**src/rtl/uart_debug_bridge.sv**
```systemverilog
// uart_debug_bridge: byte-stream command engine that drives single AHB-Lite
// transfers (read / write / alive / error reply) from a UART byte interface.
// Byte streams: a byte moves on rx when rx_valid && rx_ready, and on tx when
// tx_valid && tx_ready; tx_data/tx_valid hold steady until accepted.
module uart_debug_bridge #(
  parameter int          ADDR_W     = 32,
  parameter int          DATA_W     = 32,
  parameter bit          AUTO_INC   = 1'b1,
  parameter logic [15:0] ALIVE_CODE = 16'h00AE
) (
  input  logic              clk,
  input  logic              rst,
  input  logic [7:0]        rx_data,
  input  logic              rx_valid,
  output logic              rx_ready,
  output logic [7:0]        tx_data,
  output logic              tx_valid,
  input  logic              tx_ready,
  output logic [ADDR_W-1:0] HADDR,
  output logic              HWRITE,
  output logic [2:0]        HSIZE,
  output logic [2:0]        HBURST,
  output logic [1:0]        HTRANS,
  output logic [DATA_W-1:0] HWDATA,
  input  logic [DATA_W-1:0] HRDATA,
  input  logic              HREADY,
  input  logic [1:0]        HRESP,
  output logic              busy,
  output logic              cmd_err,
  output logic [3:0]        o_dbg_state
);

  typedef enum logic [3:0] {
    S_IDLE, S_GET_CNT, S_GET_ADDR, S_GET_WDATA, S_AHB_ADDR,
    S_AHB_DATA, S_SEND_RD, S_SEND_ALIVE, S_SEND_ERR
  } state_t;

  localparam int                A_BYTES   = ADDR_W / 8;
  localparam int                D_BYTES   = DATA_W / 8;
  localparam logic [1:0]        A_LAST    = 2'(A_BYTES - 1);
  localparam logic [1:0]        D_LAST    = 2'(D_BYTES - 1);
  localparam logic [2:0]        HSIZE_C   = (DATA_W == 8) ? 3'd0 : (DATA_W == 16) ? 3'd1 : 3'd2;
  localparam logic [ADDR_W-1:0] ADDR_STEP = ADDR_W'(D_BYTES);

  state_t            r_state;
  state_t            w_next;
  logic [7:0]        r_count;
  logic [7:0]        r_rem;
  logic [ADDR_W-1:0] r_addr;
  logic [DATA_W-1:0] r_data;
  logic [1:0]        r_idx;
  logic              r_write;
  logic              r_cmd_err;

  logic w_rx_fire;
  logic w_tx_fire;
  logic w_bus_err;

  assign w_rx_fire = rx_valid && rx_ready;
  assign w_tx_fire = tx_valid && tx_ready;
  assign w_bus_err = (HRESP == 2'b01);

  assign HADDR       = r_addr;
  assign HWDATA      = r_data;
  assign HSIZE       = HSIZE_C;
  assign HBURST      = 3'b000;
  assign cmd_err     = r_cmd_err;
  assign o_dbg_state = r_state;

  // State register
  always_ff @(posedge clk) begin
    if (rst) r_state <= S_IDLE;
    else     r_state <= w_next;
  end

  // Next-state decode and per-state outputs
  always_comb begin
    w_next   = r_state;
    rx_ready = 1'b0;
    tx_valid = 1'b0;
    tx_data  = 8'h00;
    HTRANS   = 2'b00;
    HWRITE   = 1'b0;
    busy     = (r_state != S_IDLE);
    case (r_state)
      S_IDLE: begin
        rx_ready = !rst;
        if (w_rx_fire) begin
          case (rx_data)
            8'h82:   w_next = S_GET_CNT;
            8'h83:   w_next = S_GET_ADDR;
            8'h84:   w_next = (r_count == 8'd0) ? S_IDLE : S_AHB_ADDR;
            8'h85:   w_next = (r_count == 8'd0) ? S_IDLE : S_GET_WDATA;
            8'h86:   w_next = S_SEND_ALIVE;
            default: w_next = S_IDLE;
          endcase
        end
      end
      S_GET_CNT: begin
        rx_ready = !rst;
        if (w_rx_fire) w_next = S_IDLE;
      end
      S_GET_ADDR: begin
        rx_ready = !rst;
        if (w_rx_fire && r_idx == A_LAST) w_next = S_IDLE;
      end
      S_GET_WDATA: begin
        rx_ready = !rst;
        if (w_rx_fire && r_idx == D_LAST) w_next = S_AHB_ADDR;
      end
      S_AHB_ADDR: begin
        HTRANS = 2'b10;
        HWRITE = r_write;
        if (HREADY) w_next = S_AHB_DATA;
      end
      S_AHB_DATA: begin
        if (HREADY) begin
          if (w_bus_err)         w_next = S_SEND_ERR;
          else if (!r_write)     w_next = S_SEND_RD;
          else if (r_rem == 8'd1) w_next = S_IDLE;
          else                   w_next = S_GET_WDATA;
        end
      end
      S_SEND_RD: begin
        tx_valid = !rst;
        tx_data  = r_data[DATA_W-1 -: 8];
        if (w_tx_fire && r_idx == D_LAST) w_next = (r_rem == 8'd0) ? S_IDLE : S_AHB_ADDR;
      end
      S_SEND_ALIVE: begin
        tx_valid = !rst;
        tx_data  = (r_idx == 2'd0) ? ALIVE_CODE[15:8] : ALIVE_CODE[7:0];
        if (w_tx_fire && r_idx == 2'd1) w_next = S_IDLE;
      end
      S_SEND_ERR: begin
        tx_valid = !rst;
        tx_data  = 8'hEE;
        if (w_tx_fire) w_next = S_IDLE;
      end
      default: w_next = S_IDLE;
    endcase
  end

  // Datapath: count/address/data registers, byte index and sticky error flag
  always_ff @(posedge clk) begin
    if (rst) begin
      r_count   <= 8'd1;
      r_rem     <= 8'd0;
      r_addr    <= '0;
      r_data    <= '0;
      r_idx     <= 2'd0;
      r_write   <= 1'b0;
      r_cmd_err <= 1'b0;
    end else begin
      case (r_state)
        S_IDLE: begin
          if (w_rx_fire) begin
            r_idx <= 2'd0;
            case (rx_data)
              8'h82, 8'h83, 8'h86: ;
              8'h84: begin r_write <= 1'b0; r_rem <= r_count; end
              8'h85: begin r_write <= 1'b1; r_rem <= r_count; end
              default: r_cmd_err <= 1'b1;
            endcase
          end
        end
        S_GET_CNT: if (w_rx_fire) r_count <= rx_data;
        S_GET_ADDR: begin
          if (w_rx_fire) begin
            r_addr <= ADDR_W'({r_addr, rx_data});
            r_idx  <= r_idx + 2'd1;
          end
        end
        S_GET_WDATA: begin
          if (w_rx_fire) begin
            r_data <= DATA_W'({r_data, rx_data});
            r_idx  <= (r_idx == D_LAST) ? 2'd0 : r_idx + 2'd1;
          end
        end
        S_AHB_DATA: begin
          // A failed transfer leaves the address where it was.
          if (HREADY && !w_bus_err) begin
            if (AUTO_INC) r_addr <= r_addr + ADDR_STEP;
            r_rem <= r_rem - 8'd1;
            r_idx <= 2'd0;
            if (!r_write) r_data <= HRDATA;
          end
        end
        S_SEND_RD: begin
          if (w_tx_fire) begin
            r_data <= DATA_W'({r_data, 8'h00}) ;
            r_idx  <= (r_idx == D_LAST) ? 2'd0 : r_idx + 2'd1;
          end
        end
        S_SEND_ALIVE: if (w_tx_fire) r_idx <= r_idx + 2'd1;
        default: ;
      endcase
    end
  end

endmodule

```
**config.mk**
```make
export PLATFORM = ihp-sg13g2
export DESIGN_NAME = uart_debug_bridge
export DESIGN_NICKNAME = d
export VERILOG_FILES = /design/src/rtl/uart_debug_bridge.sv
export SDC_FILE = /design/constraint.sdc
export NUM_CORES = 1
export LEC_CHECK = 0
export ABC_CLOCK_PERIOD_IN_PS = 2700
export BUFFER_PORTS_ARGS = -buffer_cell sg13g2_buf_4
export CORE_ASPECT_RATIO = 1.2
export CORE_UTILIZATION = 40
export CTS_CLUSTER_SIZE = 4
export DETAILED_ROUTE_END_ITERATION = 6
export GPL_ROUTABILITY_DRIVEN = 0
export HOLD_SLACK_MARGIN = 0.12
export PLACE_DENSITY = 0.69
export RECOVER_POWER = 25
export SYNTH_ARGS = -nofsm -noshare
export SYNTH_HDL_FRONTEND = slang
export SYNTH_SLANG_ARGS = --single-unit
```
**constraint.sdc**
```tcl
create_clock -name clk -period 2.7 [get_ports clk]
set_input_delay 0.27 -clock clk [delete_from_list [all_inputs] [get_ports clk]]
set_output_delay 0.27 -clock clk [all_outputs]
set_load 0.1 [all_outputs]
```
==> results of run 1 <==
-- worst max path at each step --
stage,to,slack [ns]
2_1_floorplan,HWRITE,0.49
3_3_place_gp,HADDR[26]$_SDFFE_PP0P_,0.87
3_5_place_dp,HWDATA[29]$_SDFFE_PP0P_,0.76
4_1_cts,tx_data[5],0.76
5_1_grt,HWDATA[5]$_SDFFE_PP0P_,0.52
6_report,HWDATA[5]$_SDFFE_PP0P_,0.71
-- final cells by class --
class	count	area, um^2
Clock buffer	17	749.3
Clock inverter	8	43.55
Fill cell	1572	12290
Inverter	15	81.65
Multi-Input combinational cell	529	5273
Sequential cell	88	4311
Tie cell	95	689.5
Timing Repair Buffer	191	2016
-- report_power, final --
group,internal [mW],switching [mW]
Combinational,0.116,0.241
Clock,0.895,0.431
Sequential,1.80,0.0184
-- placed cells by master, fill, tap and decap left out, types with 41 or more instances in the layout --
master,count
buf_1,102
tiehi,89
dfrbpq_1,88
buf_4,86
nor2_1,73
nand2_1,58
o21ai_1,52
a21oi_1,48
nor2b_1,41
nor3_1,41
-- synth_stat cells (3+ instances only) --
cell	count
nand2_1	58
nand3_1	23
nor2_1	73
mux2_1	35
o21ai_1	52
a221oi_1	17
nand2b_1	19
and2_1	21
or4_1	3
nor4_1	7
a22oi_1	25
a21oi_1	48
nand4_1	18
buf_4	5
nor3_1	41
dfrbpq_1	88
buf_8	4
buf_1	36
and4_1	3
and3_1	12
or2_1	5
buf_2	25
a21o_1	17
inv_1	15
nor2b_1	41
-- flip-flops by register name, indices dropped and copies added, names as in the netlist --
name / flops
HADDR: 32
HWDATA: 32
cmd_err: 1
o_dbg_state: 4
r_count: 8
r_idx: 2
r_rem: 8
r_write: 1
-- kinds of logic (layout without fill, tap and decap cells) --
| group | after synthesis | in the layout | share of synthesized area, % |
|---|---|---|---|
| mux | 36 | 36 | 6.338 |
| buf+inv | 85 | 231 | 7.128 |
| flops | 88 | 88 | 41.72 |
| compound gates | 160 | 160 | 16.02 |
| xor+xnor | 2 | 2 | 0.2809 |
| simple gates | 331 | 331 | 28.37 |
| other cells | 2 | 95 | 0.1405 |
-- worst register-to-register path, delay by kind of cell (launching register included) --
| family | cells | stage delay [ns] |
|---|---|---|
| buf+inv | 4 | 0.86 |
| simple gates | 3 | 0.59 |
| flops | 1 | 0.22 |
| compound gates | 2 | 0.22 |
-- metal layers --
| layer | global-route usage [%] | up-vias | part of all wire (%) |
|---|---|---|---|
| Metal2 | 23.76 | 2600 | 53 |
| Metal4 | 0.03511 | 5 | 3.6 |
| Metal1 | - | 2912 | - |
| Metal3 | 13.66 | 150 | 43 |
| Metal5 | 0 | - | 0.11 |
-- metrics by stage --
stage	hold slack [ns]	instance area [um^2]
4_1_cts	0.1669	13470
5_1_grt	0.1605	13160
3_5_place_dp	0.3100	12680
6_report	0.1713	13160
3_3_place_gp	0.3030	12680
2_1_floorplan	0.2870	11010
==> impl_metrics.csv, run 1 <==
group,metric,value,unit
outcome,status,"finished with violations",
outcome,violations,"max-fanout violations",
clock_tree,post_cts.repair.setup_buffers,0,
worst_setup_path,cp_max_fo,8,
sta,fmax,501.9,MHz
worst_setup_path,cpPeakStageDelay,0.29,ns
worst_setup_path,regToRegStartpoint,"o_dbg_state[0]$_SDFFE_PP0P_",
placed_design,dp_hpwl,20410,um
drt,via_per_inst,6.010,
placed_design,dp_slack,0.7641,ns
clock_tree,cts_root_buffer,"buf_8",
sta,rsz0062_at_grt,"no",
yosys,ys_ff_latch,88,
power,power,3.498,mW
clock_tree,worstSkewPairLatency,0.30,ns
global_route,grt_max_degree,17,
drt,wl_metal2,13640,um
final_layout,n_antenna_cell,0,
final_layout,drive_above_1_share,11.88,%
placed_design,port_buffers,128,
hold_path,hold_depth,3,
worst_setup_path,crit_family,"buffers and inverters",
sta,worst_slack,0.7077,ns
clock_tree,clkSinkCount,88,
sta,skew,0.006100,ns
sta,post-route-period-util,73.79,%
worst_setup_path,worstPathArrival,2.17,ns
final_layout,nets,984,
sta,fin_tns_setup,0,ns
clock_tree,cts_max_path_buffers,2,
clock_tree,cts_buffers,17,
sta,tightest_slew,0.6440,ns
power,ir_drop,4.505,mV
floorplanning,taps,0,
yosys,syn-cell-area,10330,um^2
clock_tree,cts_hold_buffers,0,
sta,drv_fanout,1,
worst_setup_path,cpMostUsedCell,"buf_1",
yosys,synth.area.top_cells,"dfrbpq_1 42%, mux2_1 6.1%, nor2_1 5.1%, o21ai_1 4.6%, a21oi_1 4.2%",
worst_setup_path,ff2ff_setup_slack,0.71,ns
worst_setup_path,start_kind,"flop",
hold_path,hold_start,"rx_data[3]",
clock_tree,tritoncts,"built",
floorplanning,io_pins,136,
drt,metal4_length,921,um
clock_tree,cts_resized,0,
yosys,avgSynthCellArea,14.68,um^2
yosys,yosys_warnings,1,
worst_setup_path,worstPathCellList,"buf_1, buf_1, nand2_1, nor2_1, buf_1, buf_1, a22oi_1, a21oi_1, nor2b_1",
floorplanning,start_util,40.60,%
floorplanning,die_h,211.1,um
drt,vias,5667,
final_layout,stdcell_count,943,
hold_path,min_to,"r_count[3]$_SDFFE_PP0P_",
worst_setup_path,worstSetupStartpoint,"o_dbg_state[0]$_SDFFE_PP0P_",
power,leakagePower,818.8,nW
floorplanning,die_w,181.7,um
final_layout,area_delta_synth_final,27.37,%
worst_setup_path,worst-path-buf-inv,4,
sta,finalSetupViolCount,0,
yosys,yosysTopAreaCell,"dfrbpq_1",
worst_setup_path,worstSetupEndpointType,"flop",
yosys,synth_cell_types,35,
power,p_per_area,265.7,nW/um^2
yosys,seq_area_frac_synth,41.72,%
yosys,synth.top_cell.area_share,41.72,%
hold_path,hold_class,"input port to flop",
placed_design,placed_cells,918,
worst_setup_path,cpMaxStageDelayCell,"nor2_1",
drt,drc,0,
floorplanning,core,25460,um^2
final_layout,fin_util,51.71,%
worst_setup_path,cp.required,2.87,ns
global_route,grt_usage,9.075,%
worst_setup_path,rr_worst_depth,9,
clock_tree,htree_num_levels,4,
drt,drt_iter0_drc,386,
drt,wl_per_cell,27.09,um
yosys,netlist_instances,704,
drt,ant_nets,0,
worst_setup_path,path_class,"flop to flop",
drt,wl_metal3,10960,um
sta,hold_viol,0,
drt,dr.pass1.iters,5,
sta,min_period,1.992,ns
global_route,grt_pass1_vias,5674,
yosys,synth_ff_type,"dfrbpq_1",
flow_run,cap_violations,0,
clock_tree,clk_pin_slew,0.03,ns
global_route,grt_pass1_wl,39690,um
global_route,grt.overflow.total,0,
global_route,antenna_found_initial,0,
sta,drv_slew,0,
floorplanning,row_count,46,
worst_setup_path,r2r_end,"HWDATA[5]$_SDFFE_PP0P_",
sta,slew_headroom,74.31,%
worst_setup_path,crit_cells,9,
drt,drt-total-wl,25550,um
floorplanning,dieArea,38360,um^2
Note: power is estimated with default switching activity, not from simulation.
==> run 2: changes to the inputs <==
ABC_CLOCK_PERIOD_IN_PS = 1900   (was 2700)
clock period = 1.9 ns   (was 2.7 ns; I/O delays follow)
==> run 2 against run 1 <==
- the run still ends with max-fanout violations unresolved
- die area did not move
- clock power rose by 41%
- clock-buffer cell count did not move
- register-to-register slack got worse by 0.55 ns
- hold slack got worse by 0.0063 ns
- critical path depth fell by 2
- critical path type is now flop to output port
- highest routed layer unchanged
==> impl_metrics.csv, run 2 (synthesis results as in run 1) <==
group,metric,value,unit
drt,via_per_inst,5.974,
placed_design,port_buffers,128,
power,power,4.977,mW
worst_setup_path,path_class,"flop to output port",
worst_setup_path,worstSetupEndpointType,"output port",
worst_setup_path,worst-path-buf-inv,3,
worst_setup_path,cp_max_fo,6,
global_route,grt_usage,8.817,%
drt,drc,0,
drt,dr.pass1.iters,5,
clock_tree,cts_root_buffer,"buf_8",
power,ir_drop,7.578,mV
worst_setup_path,crit_family,"buffers and inverters",
outcome,violations,"max-fanout violations",
worst_setup_path,cp.required,1.71,ns
outcome,status,"finished with violations",
clock_tree,clkSinkCount,88,
worst_setup_path,crit_cells,7,
placed_design,dpl-instance-area,12790,um^2
sta,tightest_slew,0.4533,ns
floorplanning,io_pins,136,
clock_tree,cts_max_path_buffers,2,
final_layout,mostFrequentLayoutCell,"buf_1",
floorplanning,die_w,181.7,um
global_route,grt.overflow.total,0,
sta,min_period,1.740,ns
clock_tree,htree_num_levels,4,
global_route,antenna_found_initial,0,
clock_tree,tritoncts,"built",
clock_tree,post_cts.repair.setup_buffers,0,
worst_setup_path,cpMaxStageDelayCell,"o21ai_1",
sta,whs,0.1650,ns
sta,hold_viol,0,
sta,worst_slack,0.1597,ns
clock_tree,worstSkewPairLatency,0.31,ns
final_layout,drive_above_1_share,12.12,%
power,p_per_area,371.5,nW/um^2
final_layout,final_cell_mix,"113 x buf_1, 89 x tiehi, 88 x dfrbpq_1",
flow_run,cap_violations,0,
drt,vias,5765,
sta,rsz0062_at_grt,"no",
worst_setup_path,cpPeakStageDelay,0.24,ns
sta,skew,0.01854,ns
worst_setup_path,ff2ff_setup_slack,0.16,ns
worst_setup_path,worstPathCellList,"buf_1, nor2b_1, buf_1, nand2_1, o21ai_1, a21o_1, buf_4",
floorplanning,core,25460,um^2
worst_setup_path,cpMostUsedCell,"buf_1",
power,leakagePower,823.8,nW
final_layout,nets,1006,
global_route,grt_pass1_wl,38870,um
drt,drt_iter0_drc,331,
final_layout,n_antenna_cell,0,
drt,wl_per_cell,26.06,um
sta,slew_headroom,81.92,%
clock_tree,cts_buffers,17,
drt,ant_nets,0,
floorplanning,dieArea,38360,um^2
global_route,grt_pass1_vias,5841,
floorplanning,taps,0,
placed_design,dp_hpwl,20010,um
placed_design,dp_slack,0.1562,ns
final_layout,area_delta_synth_final,29.63,%
sta,drv_slew,0,
worst_setup_path,rr_worst_depth,10,
worst_setup_path,worstPathArrival,1.55,ns
final_layout,design_area,13400,um^2
sta,finalSetupViolCount,0,
hold_path,hold_class,"input port to flop",
hold_path,hold_depth,4,
drt,drt-total-wl,25150,um
global_route,grt_max_degree,17,
sta,post-route-period-util,91.59,%
worst_setup_path,start_kind,"flop",
floorplanning,row_count,46,
sta,drv_fanout,1,
floorplanning,start_util,40.60,%
sta,fmax,574.6,MHz
floorplanning,die_h,211.1,um
clock_tree,clk_pin_slew,0.03,ns
sta,fin_tns_setup,0,ns
## run 2: cell count changes in the layout (fill, tap and decap cells not counted), sizes merged
| cell | delta |
|---|---|
| buf | +15 |
| dlygate4sd3 | +7 |
## run 2: stage by stage
stage | instances | util (%)
2_1_floorplan | 797 | -
3_3_place_gp | 933 | 50.26
3_5_place_dp | 933 | 50.26
4_1_cts | 965 | 53.82
5_1_grt | 965 | 52.63
6_report | 965 | 52.63
## run 2: worst paths after layout
kind,start,to
worst min register to register,r_count[6]$_SDFFE_PP0P_,r_count[6]$_SDFFE_PP0P_
worst max register to register,o_dbg_state[2]$_SDFFE_PP0P_,HADDR[9]$_SDFFE_PP0P_
worst min-delay path,rx_valid,cmd_err$_SDFFE_PP0P_
worst max-delay path,o_dbg_state[3]$_SDFFE_PP0P_,tx_data[5]
## run 2: layout make-up
type                    instances  area, um^2
clock buffers                  17       749.3
tie cells                      95       689.5
fillers                      1493       12060
inverters                      15       81.65
flip-flops and latches         88        4311
clock inverters                 8       43.55
multi-input cells             529        5276
repair buffers                213        2246
## run 2: what timing repair did
item / 4_1_cts / 5_1_grt
hold endpoints to repair: 8 / 0
hold buffers: 7 / 0
resized for setup: 0 / 1
endpoints found under the setup margin: 0 / 7
## run 2: tightest hold or removal path, stage by stage
cell and delay (ns):
buf_4 0.07, and2_1 0.07, o21ai_1 0.04, a21oi_1 0.05
## run 2: per-layer routing
layer	part of all wire (%)	track usage [%]	wire length, um	up-vias
Metal2	53	22.86	13220	2632
Metal3	44	13.38	10940	176
Metal4	3.8	0.1170	949	6
Metal5	0.16	0	41	-
Metal1	-	-	-	2951
## run 2: power breakdown
group | switching [mW] | internal [mW]
logic | 0.346 | 0.175
clock network | 0.607 | 1.27
registers | 0.0236 | 2.55
==> run 3: changes to the inputs <==
CORE_UTILIZATION = 56   (was 40)
PLACE_DENSITY = 0.89   (was 0.69)
==> run 3 against run 2 <==
- the flow still finishes with violations (max-fanout violations)
- via count grew 6.4%
- critical path depth grew 1
- sequential share of layout area about the same
- global-route usage grew 3.2 points
- clock-buffer cell count is the same
- sequential power hardly changed
- setup slack got worse by 0.038 ns
- wire length increased by 2.7%
- die area down 24%
- first-iteration DRC count rose by 62%
==> impl_metrics.csv, run 3 (synthesis results as in run 1) <==
group,metric,value,unit
hold_path,hold_start,"rx_valid",
sta,fmax,562.4,MHz
drt,ant_nets,0,
drt,drc,0,
floorplanning,io_pins,136,
clock_tree,htree_num_levels,4,
floorplanning,start_util,58.32,%
drt,drt-total-wl,25820,um
worst_setup_path,path_class,"flop to output port",
floorplanning,taps,0,
sta,min_period,1.778,ns
worst_setup_path,start_kind,"flop",
final_layout,fillerInstances,744,
floorplanning,row_count,38,
sta,slew_headroom,76.73,%
outcome,status,"finished with violations",
worst_setup_path,ff2ff_setup_slack,0.15,ns
final_layout,drive_above_1_share,12.28,%
power,leakagePower,369.3,nW
sta,finalSetupViolCount,0,
final_layout,mostFrequentLayoutCell,"buf_1",
sta,skew,0.004296,ns
worst_setup_path,cp.required,1.71,ns
global_route,grt_pass1_wl,40620,um
clock_tree,cts_max_path_buffers,2,
floorplanning,die_h,183.8,um
clock_tree,tritoncts,"built",
worst_setup_path,worstSetupEndpointType,"output port",
final_layout,ff_latch_area,4311,um^2
flow_run,cap_violations,0,
placed_design,dp_slack,0.2500,ns
global_route,antenna_found_initial,0,
global_route,grt_pass1_vias,5850,
floorplanning,core,17720,um^2
placed_design,port_buffers,128,
drt,via_per_inst,6.384,
worst_setup_path,r2r_end,"HWDATA[5]$_SDFFE_PP0P_",
clock_tree,worstSkewPairLatency,0.30,ns
final_layout,multi_input_area,5276,um^2
power,power,4.978,mW
outcome,violations,"max-fanout violations",
global_route,grt.overflow.total,0,
hold_path,min_to,"cmd_err$_SDFFE_PP0P_",
drt,vias,6135,
final_layout,nets,1002,
clock_tree,clkSinkCount,88,
final_layout,final_cell_mix,"107 x buf_1, 89 x tiehi, 88 x dfrbpq_1",
final_layout,n_antenna_cell,0,
power,p_per_area,371.9,nW/um^2
floorplanning,dieArea,29230,um^2
clock_tree,cts_root_buffer,"buf_8",
sta,drv_fanout,1,
sta,drv_slew,0,
placed_design,dp_hpwl,20090,um
global_route,grt_usage,12.03,%
sta,tightest_slew,0.5836,ns
worst_setup_path,rr_worst_depth,8,
sta,rsz0062_at_grt,"no",
floorplanning,die_w,159.0,um
sta,fin_tns_setup,0,ns
hold_path,hold_class,"input port to flop",
power,ir_drop,7.627,mV
final_layout,area_delta_synth_final,29.51,%
drt,drt_iter0_drc,537,
sta,worst_slack,0.1220,ns
drt,dr.pass1.iters,5,
worst_setup_path,cp_max_fo,8,
global_route,grt_max_degree,17,
clock_tree,cts_buffers,17,
drt,wl_per_cell,26.87,um
hold_path,hold_depth,4,
worst_setup_path,worstPathArrival,1.59,ns
clock_tree,clk_pin_slew,0.03,ns
sta,hold_viol,0,
worst_setup_path,regToRegStartpoint,"o_dbg_state[2]$_SDFFE_PP0P_",
sta,post-route-period-util,93.58,%
run 3: cell count changes in the layout (fill, tap and decap cells not counted), sizes merged:
| cell | previous run | this run |
|---|---|---|
| buf | 223 | 218 |
| dlygate4sd3 | 7 | 8 |
run 3: worst max-delay path, stage by stage (launching register included):
cell and delay, ns:
dfrbpq_1 0.27, buf_2 0.16, nor2b_1 0.13, buf_1 0.12, nand2_1 0.10, o21ai_1 0.12
buf_2 0.13, a21o_1 0.09, buf_4 0.17
run 3: worst max-delay path by stage:
stage                                start                      end  slack, ns  cells after the start
4_1_cts        o_dbg_state[1]$_SDFFE_PP0P_               tx_data[7]       0.03                      7
2_1_floorplan  o_dbg_state[2]$_SDFFE_PP0P_                 rx_ready       0.04                      3
3_3_place_gp   o_dbg_state[0]$_SDFFE_PP0P_  HWDATA[25]$_SDFFE_PP0P_       0.29                      8
6_report       o_dbg_state[1]$_SDFFE_PP0P_               tx_data[7]       0.12                      8
5_1_grt        o_dbg_state[1]$_SDFFE_PP0P_               tx_data[7]       0.02                      8
3_5_place_dp   o_dbg_state[2]$_SDFFE_PP0P_   HWDATA[5]$_SDFFE_PP0P_       0.25                      8
run 3: cell type report:
| class | instances | share of cell area, % |
|---|---|---|
| Sequential cell | 88 | 32.21 |
| Inverter | 15 | 0.6100 |
| Timing Repair Buffer | 209 | 16.69 |
| Clock inverter | 8 | 0.3253 |
| Clock buffer | 17 | 5.598 |
| Multi-Input combinational cell | 529 | 39.42 |
| Tie cell | 95 | 5.151 |
run 3: stage by stage:
step / std cells / hold slack (ns) / instance area [um^2] / utilization (%)
after floorplan: 797 / 0.2870 / 11010 / -
after global placement: 927 / 0.2978 / 12760 / 71.98
after detailed placement: 927 / 0.3043 / 12760 / 71.98
after CTS: 960 / 0.1571 / 13680 / 77.20
after global routing: 961 / 0.1698 / 13380 / 75.54
final: 961 / 0.1781 / 13380 / 75.54
run 3: layer usage:
layer	up-vias	wire length, um	part of all wire (%)	track usage (%)
Metal5	-	55	0.21	0
Metal4	8	1853	7.2	0.7188
Metal3	339	10400	40	16.68
Metal2	2836	13510	52	32.92
Metal1	2952	-	-	-
run 3: repair_timing:
action / 4_1_cts / 5_1_grt
hold buffers: 8 / 0
endpoints found under the setup margin: 0 / 5
endpoints found under the hold margin: 8 / 0
setup buffers: 0 / 1
resized for setup: 0 / 1
run 3: power breakdown:
group | switching (mW) | internal (mW)
registers | 0.0259 | 2.55
clock network | 0.600 | 1.27
logic | 0.352 | 0.177
